**config.mk**
```make
export PLATFORM = ihp-sg13g2
export DESIGN_NAME = ccheck_driver_flat
export DESIGN_NICKNAME = d
export VERILOG_FILES = /design/src/rtl/ccheck_pkg.sv /design/src/rtl/ccheck_if.sv /design/src/rtl/ccheck_fifo.sv /design/src/rtl/ccheck_driver.sv /design/src/flat_wrapper.sv
export SDC_FILE = /design/constraint.sdc
export NUM_CORES = 1
export LEC_CHECK = 0
export ABC_AREA = 1
export BUFFER_PORTS_ARGS = -buffer_cell sg13g2_buf_2
export CORE_AREA = 20 20 472 475
export DETAILED_ROUTE_END_ITERATION = 8
export DIE_AREA = 0 0 492 495
export HOLD_SLACK_MARGIN = 0.08
export PLACE_DENSITY = 0.84
export SLEW_MARGIN = 20
export SYNTH_ARGS = -nofsm -noshare
export SYNTH_HDL_FRONTEND = slang
export SYNTH_SLANG_ARGS = --single-unit
export TNS_END_PERCENT = 5
```
**constraint.sdc**
```tcl
create_clock -name clk -period 2.7 [get_ports clk]
set_clock_uncertainty 0.05 [all_clocks]
set_input_delay 0.27 -clock clk [delete_from_list [all_inputs] [get_ports clk]]
set_output_delay 0.27 -clock clk [all_outputs]
set_load 0.01 [all_outputs]
```
**src/rtl/ccheck_pkg.sv**
```systemverilog
// Shared constants and the trace record layout for the CPU-to-checker trace channel.
package ccheck_pkg;

    localparam int DEF_DEPTH = 8;
    localparam int DEF_DW    = 32;
    localparam int DEF_CW    = 16;

    typedef struct packed {
        logic [DEF_DW-1:0] pc;
        logic [DEF_DW-1:0] rs_value;
        logic [DEF_DW-1:0] rt_value;
        logic [DEF_DW-1:0] rd_value;
        logic [DEF_CW-1:0] seq;
    } trace_rec_t;

endpackage

```
**src/rtl/ccheck_if.sv**
```systemverilog
// Writeback capture inputs plus the valid/ready trace channel toward the checker.
interface ccheck_if
    import ccheck_pkg::*;
#(
    parameter int DW = DEF_DW,
    parameter int CW = DEF_CW
);
    logic          trace_en;
    logic          wb_valid;
    logic [DW-1:0] wb_pc;
    logic [DW-1:0] wb_rs_value;
    logic [DW-1:0] wb_rt_value;
    logic [DW-1:0] wb_rd_value;
    logic [DW-1:0] pc;
    logic [DW-1:0] rs_value;
    logic [DW-1:0] rt_value;
    logic [DW-1:0] rd_value;
    logic [CW-1:0] seq;
    logic          trace_valid;
    logic          trace_ready;
    logic          fifo_full;
    logic          overflow;
    logic [CW-1:0] drop_count;

    modport master (
        input  trace_en, wb_valid, wb_pc, wb_rs_value, wb_rt_value, wb_rd_value, trace_ready,
        output pc, rs_value, rt_value, rd_value, seq, trace_valid, fifo_full, overflow, drop_count
    );

    modport slave (
        output trace_en, wb_valid, wb_pc, wb_rs_value, wb_rt_value, wb_rd_value, trace_ready,
        input  pc, rs_value, rt_value, rd_value, seq, trace_valid, fifo_full, overflow, drop_count
    );
endinterface

```
**src/rtl/ccheck_fifo.sv**
```systemverilog
// Synchronous show-ahead FIFO; pointers carry one extra wrap bit to tell full from empty.
module ccheck_fifo
    import ccheck_pkg::*;
#(
    parameter int  DEPTH = DEF_DEPTH,
    parameter type rec_t = trace_rec_t
) (
    input  logic                     clk,
    input  logic                     reset_n,
    input  logic                     push,
    input  rec_t                     din,
    input  logic                     pop,
    output rec_t                     dout,
    output logic [$clog2(DEPTH):0]   count,
    output logic                     full,
    output logic                     empty
);
    localparam int AW = $clog2(DEPTH);

    rec_t           mem [DEPTH];
    rec_t           last;
    logic [AW:0]    wr_ptr;
    logic [AW:0]    rd_ptr;

    always_ff @(posedge clk) begin
        if (push) begin
            mem[wr_ptr[AW-1:0]] <= din;
        end
    end

    always_ff @(posedge clk) begin
        if (!reset_n) begin
            wr_ptr <= '0;
            rd_ptr <= '0;
        end else begin
            if (push) wr_ptr <= wr_ptr + (AW+1)'(1);
            if (pop)  rd_ptr <= rd_ptr + (AW+1)'(1);
        end
    end

    // Keeps the outputs on the last delivered record once the FIFO runs empty.
    always_ff @(posedge clk) begin
        if (!reset_n) begin
            last <= '0;
        end else if (pop) begin
            last <= mem[rd_ptr[AW-1:0]];
        end
    end

    assign count = wr_ptr - rd_ptr;
    assign empty = (wr_ptr == rd_ptr);
    assign full  = (wr_ptr[AW] != rd_ptr[AW]) && (wr_ptr[AW-1:0] == rd_ptr[AW-1:0]);
    assign dout  = empty ? last : mem[rd_ptr[AW-1:0]];

endmodule

```
**src/rtl/ccheck_driver.sv**
```systemverilog
// Producer end of the CPU/checker channel: qualifies writeback pushes, tags sequence numbers,
// tracks drops and maps the FIFO head onto the valid/ready trace port.
module ccheck_driver
    import ccheck_pkg::*;
#(
    parameter int DEPTH = DEF_DEPTH,
    parameter int DW    = DEF_DW,
    parameter int CW    = DEF_CW
) (
    input  logic     clk,
    input  logic     reset_n,
    ccheck_if.master bus
);
    localparam int          AW       = $clog2(DEPTH);
    localparam logic [AW:0] FULL_CNT = DEPTH[AW:0];

    // Local record follows any DW/CW override; the package record fixes the default layout.
    typedef struct packed {
        logic [DW-1:0] pc;
        logic [DW-1:0] rs_value;
        logic [DW-1:0] rt_value;
        logic [DW-1:0] rd_value;
        logic [CW-1:0] seq;
    } rec_t;

    logic          attempt;
    logic          pop;
    logic          push_ok;
    logic          drop;
    rec_t          wr_rec;
    rec_t          head;
    logic [AW:0]   count;
    logic          full;
    logic          empty;
    logic [CW-1:0] seq_ctr;
    logic [CW-1:0] drop_cnt;
    logic          ovf;

    assign attempt = bus.trace_en && bus.wb_valid;
    assign pop     = !empty && bus.trace_ready;
    // A full FIFO still accepts when the head leaves in the same cycle.
    assign push_ok = attempt && (!full || pop);
    assign drop    = attempt && !push_ok;

    assign wr_rec = '{pc:       bus.wb_pc,
                      rs_value: bus.wb_rs_value,
                      rt_value: bus.wb_rt_value,
                      rd_value: bus.wb_rd_value,
                      seq:      seq_ctr};

    ccheck_fifo #(
        .DEPTH (DEPTH),
        .rec_t (rec_t)
    ) u_fifo (
        .clk     (clk),
        .reset_n (reset_n),
        .push    (push_ok),
        .din     (wr_rec),
        .pop     (pop),
        .dout    (head),
        .count   (count),
        .full    (full),
        .empty   (empty)
    );

    // Dropped records still consume a sequence number so the checker sees the gap.
    always_ff @(posedge clk) begin
        if (!reset_n) begin
            seq_ctr  <= '0;
            drop_cnt <= '0;
            ovf      <= 1'b0;
        end else begin
            if (attempt) seq_ctr <= seq_ctr + CW'(1);
            if (drop) begin
                ovf <= 1'b1;
                if (drop_cnt != '1) drop_cnt <= drop_cnt + CW'(1);
            end
        end
    end

    assign bus.pc          = head.pc;
    assign bus.rs_value    = head.rs_value;
    assign bus.rt_value    = head.rt_value;
    assign bus.rd_value    = head.rd_value;
    assign bus.seq         = head.seq;
    assign bus.trace_valid = (count != '0);
    assign bus.fifo_full   = (count == FULL_CNT);
    assign bus.overflow    = ovf;
    assign bus.drop_count  = drop_cnt;

endmodule

```
**src/flat_wrapper.sv**
```systemverilog
// flat-port wrapper written by rule: the top's interface ports become plain ports
module ccheck_driver_flat import ccheck_pkg::*;
#(
    parameter int DEPTH = DEF_DEPTH,
    parameter int DW    = DEF_DW,
    parameter int CW    = DEF_CW
)
  (clk, reset_n, bus_trace_en, bus_wb_valid, bus_wb_pc, bus_wb_rs_value, bus_wb_rt_value, bus_wb_rd_value, bus_trace_ready, bus_pc, bus_rs_value, bus_rt_value, bus_rd_value, bus_seq, bus_trace_valid, bus_fifo_full, bus_overflow, bus_drop_count);
  ccheck_if #(.DW(DW), .CW(CW)) bus_i ();
  input  logic clk;
  input  logic reset_n;
  input wire logic [$bits(bus_i.trace_en)-1:0] bus_trace_en;
  input wire logic [$bits(bus_i.wb_valid)-1:0] bus_wb_valid;
  input wire logic [$bits(bus_i.wb_pc)-1:0] bus_wb_pc;
  input wire logic [$bits(bus_i.wb_rs_value)-1:0] bus_wb_rs_value;
  input wire logic [$bits(bus_i.wb_rt_value)-1:0] bus_wb_rt_value;
  input wire logic [$bits(bus_i.wb_rd_value)-1:0] bus_wb_rd_value;
  input wire logic [$bits(bus_i.trace_ready)-1:0] bus_trace_ready;
  output wire logic [$bits(bus_i.pc)-1:0] bus_pc;
  output wire logic [$bits(bus_i.rs_value)-1:0] bus_rs_value;
  output wire logic [$bits(bus_i.rt_value)-1:0] bus_rt_value;
  output wire logic [$bits(bus_i.rd_value)-1:0] bus_rd_value;
  output wire logic [$bits(bus_i.seq)-1:0] bus_seq;
  output wire logic [$bits(bus_i.trace_valid)-1:0] bus_trace_valid;
  output wire logic [$bits(bus_i.fifo_full)-1:0] bus_fifo_full;
  output wire logic [$bits(bus_i.overflow)-1:0] bus_overflow;
  output wire logic [$bits(bus_i.drop_count)-1:0] bus_drop_count;
  assign bus_i.trace_en = bus_trace_en;
  assign bus_i.wb_valid = bus_wb_valid;
  assign bus_i.wb_pc = bus_wb_pc;
  assign bus_i.wb_rs_value = bus_wb_rs_value;
  assign bus_i.wb_rt_value = bus_wb_rt_value;
  assign bus_i.wb_rd_value = bus_wb_rd_value;
  assign bus_i.trace_ready = bus_trace_ready;
  assign bus_pc = bus_i.pc;
  assign bus_rs_value = bus_i.rs_value;
  assign bus_rt_value = bus_i.rt_value;
  assign bus_rd_value = bus_i.rd_value;
  assign bus_seq = bus_i.seq;
  assign bus_trace_valid = bus_i.trace_valid;
  assign bus_fifo_full = bus_i.fifo_full;
  assign bus_overflow = bus_i.overflow;
  assign bus_drop_count = bus_i.drop_count;
  ccheck_driver #(.DEPTH(DEPTH), .DW(DW), .CW(CW)) u_core (.clk(clk), .reset_n(reset_n), .bus(bus_i));
endmodule
```
After elaboration in Yosys (flattened, before gate mapping). Memory sizes are Yosys's and may differ from the RTL's. A register that Yosys moved wholly into a read port is not among the register bits. Cells that the tools add are included.

Memory bits (writable): 1152. Register bits: 185. Memories kept: 1. Output and inout bits: 163. Logic and storage cells: 37. Input bits: 133.

Memory list: u_core.u_fifo.mem (depth 8, width 144, rd ports 1, clocked after Yosys merged registers in 1, write ports 1, line ccheck_fifo.sv:20) `rec_t mem [DEPTH];`.

Reductions and logical operators: 11. Eq/ne operators: 5. Add/sub/neg operators: 5. Muxes and demuxes: 5.

Operators by type and width (number): 144-bit two-way mux (1); 16-bit by 1-bit adder with 16-bit output (second input constant) (2); 16-bit != test (second input constant) (1); 4-bit by 1-bit adder with 4-bit output (second input constant) (2); 3-bit two-way mux (2); 1-bit logical AND (5); 4-bit equality test (1); 4-bit equality test (second input constant) (1); 4-bit nonzero test (1); 4-bit subtractor (1); 3-bit equality test (1); 1-bit logical NOT (3); 1-bit two-way mux (2); 2-bit AND reduction (1); 1-bit logical OR (1); 1-bit != test (1).

Depth between registers and ports, before layout. Gate-level depths: netlist of the first run.

Word-level depth: 8. Mapped depth: 15. Mapped depth without buffers: 12.

Hierarchy. From an unflattened synthesis of the first run, not the netlist that was laid out.

Cells, all modules: 8237. Area, all modules: 121873.2 µm².

By module, submodules not included: ccheck_fifo (area each 118678.1 µm², times used 1, seq. area each 64028.4 µm², cells an instance 8023); ccheck_driver (area each 3195.1 µm², times used 1, seq. area each 1616.6 µm², cells an instance 214).

Worst setup path before layout of the first run. Ideal clock, no wire load.

Path type: reg-to-reg. From: register u_core.drop_cnt[0], in the netlist u_core.bus.drop_count[0]. To: register u_core.drop_cnt[11], in the netlist u_core.bus.drop_count[11]. Buffers on the path: 4. Slack: 941 ps. Data arrival time: 1583 ps. Library setup time: 126 ps. Clock period less this slack: 1759 ps. Cell stages (with the launch flop): 15. Data required time: 2524 ps. Cell sequence: dfrbpq_1 buf_8 nand2_2 nor3_2 nand4_1 buf_4 nor3_2 nand4_1 nor3_2 nand3_1 buf_4 nand2_2 buf_16 nand2_2 a21oi_2.

Cells in the longest elaborated chain, start to end: 2. Elaborated cells on any way between the ends: 3. Classes of those cells: 1 x add/sub; 1 x eq/ne; 1 x reduce/logical.

Ends and longest elaborated chain: start: declaration (line ccheck_driver.sv:36) `logic [CW-1:0] drop_cnt;`; start signal: assignment (line ccheck_driver.sv:76) `if (drop_cnt != '1) drop_cnt <= drop_cnt + CW'(1);`; branches (longest 2 deep; another with 16-bit by 1-bit adder with 16-bit output).

Parallel ways; which one is timed is not known. A chain may end at the register's enable or synchronous reset.

Worst setup path in the final report of the first run.
From: input port bus_trace_en. To: memory u_core.u_fifo.mem[5][44] in the netlist's numbering.

Cells in the longest elaborated chain, start to end: 4.

Ends and longest elaborated chain: start: declaration (line flat_wrapper.sv:12) `input wire logic [$bits(bus_i.trace_en)-1:0] bus_trace_en;`; 1-bit logical AND (line ccheck_driver.sv:39) `assign attempt = bus.trace_en && bus.wb_valid;`; 1-bit logical AND (line ccheck_driver.sv:42) `assign push_ok = attempt && (!full || pop);`; 1-bit two-way mux (line ccheck_fifo.sv:26) `if (push) begin`; 1-bit two-way mux (not written as such) (line ccheck_fifo.sv:27) `mem[wr_ptr[AW-1:0]] <= din;`; end: declaration (line ccheck_fifo.sv:20).

Every way passes these cells.

==> results of run 1 <==
==> tightest hold or removal path: stages <==
cell and delay (ns):
buf_2 0.05, inv_1 0.14, a21oi_1 0.11
==> flip-flops by register name (all words and copies together), names as in the netlist, named ones only <==
| signal | flops |
|---|---|
| u_core.u_fifo.last | 144 |
| u_core.u_fifo.mem | 1152 |
| u_core.bus.overflow | 1 |
| u_core.bus.drop_count | 16 |
| u_core.u_fifo.wr_ptr | 4 |
| u_core.seq_ctr | 16 |
| u_core.u_fifo.rd_ptr | 4 |
==> power by group through the flow <==
| stage | Clock, mW | Combinational (mW) | Sequential, mW |
|---|---|---|---|
| 2_1_floorplan | 0 | 2.82 | 29.6 |
| 3_3_place_gp | 0 | 4.22 | 29.7 |
| 3_5_place_dp | 0 | 4.38 | 29.7 |
| 4_1_cts | 18.2 | 4.56 | 29.6 |
| 5_1_grt | 18.9 | 5.17 | 29.7 |
| 6_report | 18.2 | 4.62 | 29.6 |
==> per-stage QoR <==
stage | worst slack, ns | setup TNS, ns
finish | 0.137 | 0
global route | -0.0863 | -1.15
CTS | 0.0360 | 0
detailed placement | 0.398 | 0
global placement | 0.499 | 0
floorplan | 0.941 | 0
==> path summary, 6_finish.rpt <==
| check | endpoint | from | cells past startpoint |
|---|---|---|---|
| worst min-delay path | u_core.u_fifo.mem[7][20] | bus_wb_rd_value[4] | 3 |
| worst max register to register | u_core.u_fifo.mem[5][44] | u_core.u_fifo.wr_ptr[1] | 12 |
| worst min register to register | u_core.u_fifo.mem[3][16] | u_core.u_fifo.mem[3][16] | 2 |
| worst max-delay path | u_core.u_fifo.mem[5][44] | bus_trace_en | 13 |
==> layer usage <==
metal | GRT usage | share of wire | vias to the layer above
Metal1 | - | - | 28700
Metal2 | 0.328 | 0.53 | 26300
Metal3 | 0.191 | 0.41 | 2048
Metal4 | 0.00423 | 0.055 | 10
Metal5 | 0 | 0.00014 | -
==> Yosys cell counts <==
cell type     n  area share
inv_2         3     0.00019
nand2b_1    579       0.045
a21oi_1     726       0.057
buf_8        16      0.0033
nor2_1      332       0.021
nor2b_1       3     0.00023
nand4_1       5     0.00047
inv_1       460       0.022
xnor2_1      11      0.0014
nor3_2        6     0.00085
nand2b_2      1     0.00013
dfrbpq_1   1340        0.57
nor4_1        1    0.000094
nor2b_2       6     0.00066
and2_1        1    0.000078
xor2_1        2     0.00025
buf_4        32      0.0040
buf_2       216       0.017
nand2_1    1188       0.074
buf_16        3      0.0012
tiehi         1    0.000063
nor3_1       22      0.0017
nand2_2      19      0.0018
o21ai_1    1447        0.11
buf_1       347       0.022
nand3_1     585       0.046
a21oi_2       4     0.00050
==> cell usage in the layout, fill, tap and decap left out, types with 2 or more instances in the layout <==
master / synthesis / layout
buf_2: 216 / 382
buf_1: 347 / 821
nand2_1: 1188 / 1186
buf_16: 3 / 225
o21ai_1: 1447 / 1447
dfrbpq_1: 1340 / 1339
nor3_1: 22 / 22
buf_4: 32 / 14
a21oi_1: 726 / 726
buf_8: 16 / 22
nor2b_2: 6 / 6
xor2_1: 2 / 2
nor2b_1: 3 / 3
nand4_1: 5 / 5
nor3_2: 6 / 6
inv_1: 460 / 458
nand2_2: 19 / 21
tiehi: 1 / 1340
nor2_1: 332 / 331
xnor2_1: 11 / 11
dlygate4sd3_1: 0 / 117
nand2b_1: 579 / 579
inv_2: 3 / 5
nand3_1: 585 / 585
a21oi_2: 4 / 4
==> layout make-up <==
type	count	share of cell area
clock inverters	1	0.0000764
tie cells	1340	0.0683
multi-input cells	4938	0.297
repair buffers	1356	0.0846
flip-flops and latches	1340	0.461
clock buffers	225	0.0716
inverters	463	0.0178
==> kinds of logic (layout without fill, tap and decap cells) <==
group                     count (synthesis)  in the layout  synth area share
xor gates and xnor gates                 13             13           0.00163
and+or+nand+nor                        2748           2748             0.192
AOI/OAI and AO/OA                      2177           2177             0.171
buffers and inverters                  1077           2045            0.0689
DFF                                    1340           1340             0.566
other                                     1           1340         0.0000626
==> repair_timing <==
| action | 4_1_cts | 5_1_grt |
|---|---|---|
| hold buffers | 116 | 1 |
| hold endpoints to repair | 701 | 1 |
| pin swaps | 0 | 1 |
| setup endpoints to repair | 9 | 103 |
| gates resized for setup | 2 | 16 |
==> flow_summary.yaml, run 1 <==
run_status:
  outcome: "complete, but fails checks"
  failed_checks: "fanout limit"
global_route:
  grt_pass1_wl_mm: 382
  antenna_found_initial: 1
  first_global_vias: 55300
  gr-total-overflow: 0
  gr-usage-all-layers: 0.127
  grt_max_degree: 17
routing:
  routedWlPerCell_um: 25.7
  vias: 57000
  metal2Wirelength_mm: 132
  drc: 0
  route.metal4.wl_mm: 13.7
  drt_first_pass_iters: 5
  drt-vias-per-instance: 5.90
  drt_iter0_drc: 3843
  ant_nets: 0
  wirelength_mm: 249
  dr_wl_metal3_mm: 103
clock_tree:
  htreeDepth: 5
  cts_made_buffers: 217
  cts_max_path_buffers: 4
  cts_post_setup_buffers_inserted: 0
  clk_pin_slew_ns: 0.02
  cts_tree: "done"
  cts-root-buf: "buf_16"
  insertion_delay_ns: 0.42
  cts_sinks: 1340
timing:
  hold_violations: 0
  drv_slew: 0
  drv_fanout: 1
  rsz0062_at_grt: "true"
  max_freq_mhz: 390
  fin_crit_sh: 0.949
  hold_slack_ns: 0.172
  fin_crit_ns: 2.56
  relSlewSlack: 0.770
  setup_viol_count_final: 0
  worstMarginPinSlew_ns: 0.577
worst_setup_path:
  critPathSlowestCell: "nand2_1"
  rrSetupSlack_ns: 0.41
  path_delay_family: "buffers and inverters"
  start_kind: "input pin"
  crit_buf_inv: 7
  slowest_delay_ns: 0.53
  cp.arrival_ns: 2.80
  crit_path_end_kind: "flop"
  crit_fanout: 8
  crit_chain: "dlygate4sd3_1, buf_2, nand2_1, dlygate4sd3_1, inv_1, nand2_1, nor2_1, nand2_1, buf_2, buf_2, buf_2, nand2_1, o21ai_1"
  critPathKind: "input pin to flop"
  cp.required_ns: 2.94
pwr:
  fin_total_pwr_mw: 52.4
  clockPowerShare: 0.347
  p_switching_mw: 9.50
  pwr-share-comb: 0.088
  worst_ir_drop_vdd_v: 0.0128
  power.internal_mw: 42.9
  p_leak_nw: 4750
  seqPwrFrac: 0.565
  switching_share: 0.182
  power_density_nw_per_um2: 368
layout:
  fin_nets: 9789
  drive_above_1_share: 0.0714
  seqCellArea_um2: 65600
  fin_area_um2: 142000
  stdcell_count: 9663
  final_util: 0.701
  antennaDiodeCount: 0
  fillers: 9062
  area_growth_pct: 22.9
  multi_input_area_um2: 42300
floorplanning:
  nWellTaps: 0
  core_um2: 203000
  io_pins: 296
  core.rowCount: 119
  start_util: 0.570
  die_y_um: 495
  die-area_um2: 244000
  die_w_um: 492
place:
  placed_area_um2: 130000
  gp_congestion: 0.502
  dp.final_hpwl_mm: 183
  placed_cells: 9320
  portBuffers: 295
worst_hold_path:
  holdCritPathClass: "input pin to flop"
synthesis:
  ys_ff_latch: 1340
  synth.avg_cell_area_um2: 15.8
  synthCells: 7356
  yosys_warnings: 1
  syn_area_um2: 116000
  post_synth_num_cell_types: 27
  seq_area_frac_synth: 0.566
flow_run:
  maxCapViolCount: 0
Note: power is estimated with default switching activity, not from simulation.
==> run 2: changes to the inputs <==
--- a/config.mk
+++ b/config.mk
@@ -7,11 +7,11 @@
 export LEC_CHECK = 0
 export ABC_AREA = 1
 export BUFFER_PORTS_ARGS = -buffer_cell sg13g2_buf_2
-export CORE_AREA = 20 20 472 475
+export CORE_AREA = 20 20 433 518
 export DETAILED_ROUTE_END_ITERATION = 8
-export DIE_AREA = 0 0 492 495
+export DIE_AREA = 0 0 453 538
 export HOLD_SLACK_MARGIN = 0.08
-export PLACE_DENSITY = 0.84
+export PLACE_DENSITY_LB_ADDON = 0.2
 export SLEW_MARGIN = 20
 export SYNTH_ARGS = -nofsm -noshare
 export SYNTH_HDL_FRONTEND = slang
==> flow_summary.yaml, run 2 (synthesized netlist as in run 1, its figures left out) <==
run_status:
  outcome: "complete, but fails checks"
  failed_checks: "fanout limit"
timing:
  fin_ws_ns: 0.210
  max_freq_mhz: 402
  fin_crit_sh: 0.922
  drv_slew: 0
  rsz0062_at_grt: "true"
  relSlewSlack: 0.716
  fin_crit_ns: 2.49
  drv_fanout: 1
  worstMarginPinSlew_ns: 0.713
  hold_violations: 0
  setup_viol_count_final: 0
worst_setup_path:
  cp.arrival_ns: 2.17
  r2r_start: "u_core.bus.drop_count[0]"
  rrSetupSlack_ns: 0.32
  crit_chain: "xor2_1, nor4_2, nand2_2, buf_2, buf_1, buf_1, buf_1, nor2_1, a21oi_1, buf_2"
  critPathSlowestCell: "dfrbpq_1"
  crit_buf_inv: 5
  start_kind: "flop"
  critPathKind: "flop to output port"
  crit_path_end_kind: "output port"
  cpMostUsedCell: "buf_1"
  path_delay_family: "buffers and inverters"
  crit_fanout: 8
  crit_path_start: "u_core.u_fifo.wr_ptr[1]"
  cp.required_ns: 2.38
  slowest_delay_ns: 0.22
routing:
  metal2Wirelength_mm: 129
  vias: 55200
  ant_nets: 0
  dr_wl_metal3_mm: 104
  drc: 0
  wirelength_mm: 242
  drt_first_pass_iters: 5
  route.metal4.wl_mm: 7.75
  drt_iter0_drc: 3149
  routedWlPerCell_um: 25.0
  drt-vias-per-instance: 5.71
clock_tree:
  cts_post_setup_buffers_inserted: 0
  clk_pin_slew_ns: 0.02
  cts_tree: "done"
  htreeDepth: 5
  cts_max_path_buffers: 4
  insertion_delay_ns: 0.44
  cts_sinks: 1340
  cts-root-buf: "buf_16"
  cts_made_buffers: 217
global_route:
  grt_pass1_wl_mm: 373
  gr-usage-all-layers: 0.125
  gr-total-overflow: 0
  first_global_vias: 54700
  antenna_found_initial: 3
  grt_max_degree: 17
layout:
  layout_commonest_cell: "o21ai_1"
  antennaDiodeCount: 0
  drive_above_1_share: 0.0723
  area_growth_pct: 23.1
  fillers: 9632
  largest_reg_flops: 1152
  fin_area_um2: 143000
  fin_nets: 9802
  mostFrequentLayoutCells: "1447 x o21ai_1, 1340 x tiehi, 1339 x dfrbpq_1"
floorplanning:
  start_util: 0.567
  die_w_um: 453
  core.rowCount: 131
  nWellTaps: 0
  die-area_um2: 244000
  core_um2: 204000
  die_y_um: 538
  io_pins: 296
worst_hold_path:
  worstHoldStart: "bus_wb_pc[27]"
  holdCritPathClass: "input pin to flop"
place:
  dp.final_hpwl_mm: 182
  placed_area_um2: 131000
  dp_slack_ns: 0.314
  portBuffers: 295
  gp_congestion: 0.521
pwr:
  worst_ir_drop_vdd_v: 0.0246
  power_density_nw_per_um2: 366
  p_leak_nw: 4720
flow_run:
  maxCapViolCount: 0
## run 2: cell count changes in the layout (fill, tap and decap cells not counted), sizes merged
cell	previous run	this run
buf	1464	1475
dlygate4sd3	117	119
## run 2: worst min-delay path: cells and delay by family
kind | cells | cell delay, ns
compound gates | 1 | 0.09
buf+inv | 2 | 0.21
## run 2: cell type report
cell class / count / area [um^2] / area share
Tie cell: 1340 / 9730 / 0.0681
Sequential cell: 1340 / 65600 / 0.460
Multi-Input combinational cell: 4938 / 42300 / 0.296
Clock inverter: 1 / 10.9 / 0.0000763
Timing Repair Buffer: 1369 / 12300 / 0.0863
Clock buffer: 225 / 10200 / 0.0715
Inverter: 463 / 2530 / 0.0177
## run 2: layer usage
metal	track usage	part of all wire	up-vias
Metal3	0.199	0.43	1340
Metal5	0	0.00026	-
Metal4	0.000339	0.032	10
Metal1	-	-	28700
Metal2	0.313	0.54	25200
## run 2: repair_timing
action                                 4_1_cts  5_1_grt
setup endpoints to repair                    6       91
resized for setup                            2       12
endpoints found under the hold margin      748        0
hold buffers                               119        0
pin swaps                                    0        1
## run 2: path summary, 6_finish.rpt
| check | endpoint | depth (start not counted) |
|---|---|---|
| setup / recovery | bus_rs_value[19] | 10 |
| hold / removal | u_core.u_fifo.mem[7][139] | 3 |
| setup reg to reg | u_core.bus.drop_count[2] | 12 |
| hold reg to reg | u_core.u_fifo.mem[2][41] | 2 |
## run 2: where the power goes
group	switching [mW]	internal, mW
combinational	2.87	1.73
sequential	0.526	29.0
clock	6.04	12.1
## run 2: through the flow
step | setup TNS [ns] | cells | total power [mW] | hold WS, ns | utilization
final | 0 | 9676 | 52.3 | 0.154 | 0.698
after CTS | 0 | 9676 | 52.3 | 0.0806 | 0.698
after detailed placement | 0 | 9331 | 34.2 | 0.228 | 0.638
after floorplan | 0 | 8695 | 32.4 | 0.215 | -
after global routing | -0.0102 | 9676 | 53.8 | 0.0894 | 0.698
after global placement | 0 | 9330 | 34.0 | 0.225 | 0.638
==> run 3: changes to the inputs <==
==> constraint.sdc (replaced) <==
create_clock -name clk -period 2.3 [get_ports clk]
set_clock_uncertainty 0.05 [all_clocks]
set_input_delay 0.23 -clock clk [delete_from_list [all_inputs] [get_ports clk]]
set_output_delay 0.23 -clock clk [all_outputs]
set_load 0.01 [all_outputs]
==> flow_summary.yaml, run 3 (synthesized netlist as in run 1, its figures left out) <==
layout:
  final_util: 0.709
  seqCellArea_um2: 65600
  fillers: 9396
  multi_input_area_um2: 42400
  fin_nets: 9882
  antennaDiodeCount: 0
  area_growth_pct: 25.1
  layout_commonest_cell: "o21ai_1"
  drive_above_1_share: 0.0951
  stdcell_count: 9756
  mostFrequentLayoutCells: "1447 x o21ai_1, 1340 x tiehi, 1339 x dfrbpq_1"
  largest_reg_flops: 1152
clock_tree:
  cts_tree: "done"
  cts_max_path_buffers: 4
  insertion_delay_ns: 0.43
  cts-root-buf: "buf_16"
  cts_sinks: 1340
  cts_made_buffers: 217
  htreeDepth: 5
  clk_pin_slew_ns: 0.02
global_route:
  first_global_vias: 54400
  gr-total-overflow: 0
  grt_max_degree: 17
  grt_pass1_wl_mm: 376
  gr-usage-all-layers: 0.127
  antenna_found_initial: 1
routing:
  drc: 0
  drt_first_pass_iters: 5
  drt-vias-per-instance: 5.71
  wirelength_mm: 247
  routedWlPerCell_um: 25.3
  vias: 55700
  drt_iter0_drc: 2830
  ant_nets: 0
timing:
  max_freq_mhz: 471
  relSlewSlack: 0.840
  fin_ws_ns: 0.178
  setup_viol_count_final: 0
  drv_slew: 0
  hold_slack_ns: 0.168
  fin_crit_ns: 2.12
  hold_violations: 0
  drv_fanout: 1
  worstMarginPinSlew_ns: 0.402
  fin_crit_sh: 0.923
  rsz0062_at_grt: "true"
worst_hold_path:
  holdCritPathClass: "input pin to flop"
place:
  portBuffers: 295
  dp_slack_ns: -0.203
  gp_congestion: 0.520
  placed_cells: 9394
  dp.final_hpwl_mm: 186
worst_setup_path:
  start_kind: "flop"
  crit_fanout: 8
  critPathKind: "flop to output port"
  critPathSlowestCell: "dfrbpq_2"
  cpMostUsedCell: "buf_2"
  crit_path_end_kind: "output port"
  cp.arrival_ns: 1.84
  slowest_delay_ns: 0.20
  crit_chain: "buf_8, buf_8, buf_2, buf_4, buf_2, buf_4, nand2b_1, nand3_1, nand3_1, nand2_1, a21oi_1, buf_2"
  cp.required_ns: 2.02
floorplanning:
  core.rowCount: 131
  io_pins: 296
  die_w_um: 453
  core_um2: 204000
  die_y_um: 538
  die-area_um2: 244000
  start_util: 0.567
  nWellTaps: 0
flow_run:
  maxCapViolCount: 0
run_status:
  failed_checks: "fanout limit"
  outcome: "complete, but fails checks"
pwr:
  p_leak_nw: 4660
  power_density_nw_per_um2: 425
  worst_ir_drop_vdd_v: 0.0218
  fin_total_pwr_mw: 61.6
## run 3: final cells by class
class                           count  share of cell area
Sequential cell                  1340               0.453
Timing Repair Buffer             1449              0.0997
Tie cell                         1340              0.0671
Inverter                          463              0.0175
Multi-Input combinational cell   4938               0.292
Clock buffer                      225              0.0704
Clock inverter                      1           0.0000751
## run 3: report_power, final
group / internal, mW / switching [mW]
clock network: 14.2 / 7.09
registers: 34.1 / 0.634
logic: 2.13 / 3.43
total: 50.4 / 11.2
## run 3: path summary, 6_finish.rpt
| path | start | to | slack [ns] | cells past startpoint |
|---|---|---|---|---|
| min reg2reg | u_core.u_fifo.mem[6][118] | u_core.u_fifo.mem[6][118] | 0.23 | 2 |
| max reg2reg | u_core.u_fifo.wr_ptr[2] | u_core.u_fifo.mem[4][27] | 0.20 | 14 |
| min | bus_wb_rd_value[1] | u_core.u_fifo.mem[7][17] | 0.17 | 3 |
| max | flop | bus_rt_value[14] | 0.18 | 12 |
## run 3: metal layers
metal   vias up  routed length, um  global-route usage
Metal5        -                 13                   0
Metal3     1428             107000               0.202
Metal1    28800                  -                   -
Metal4        2               9160             0.00322
Metal2    25400             131000               0.314
## run 3: critical path, delay by kind of cell, from the launching register on
family	cells	cell delay, ns
DFF	1	0.20
AOI/OAI and AO/OA	1	0.09
buffers and inverters	7	0.82
and+or+nand+nor	4	0.30
## run 3: timing repair
action	CTS	global route
endpoints found under the hold margin	962	0
endpoints found under the setup margin	263	197
pin swaps	0	4
gates resized for setup	56	88
setup buffers	0	5
hold buffers	131	0
## run 3: through the flow
step	TNS, ns	area (um^2)
5_1_grt	-0.0747	145000
4_1_cts	-0.289	145000
6_report	0	145000
3_5_place_dp	-3.70	132000
3_3_place_gp	-1.91	132000
2_1_floorplan	0	126000
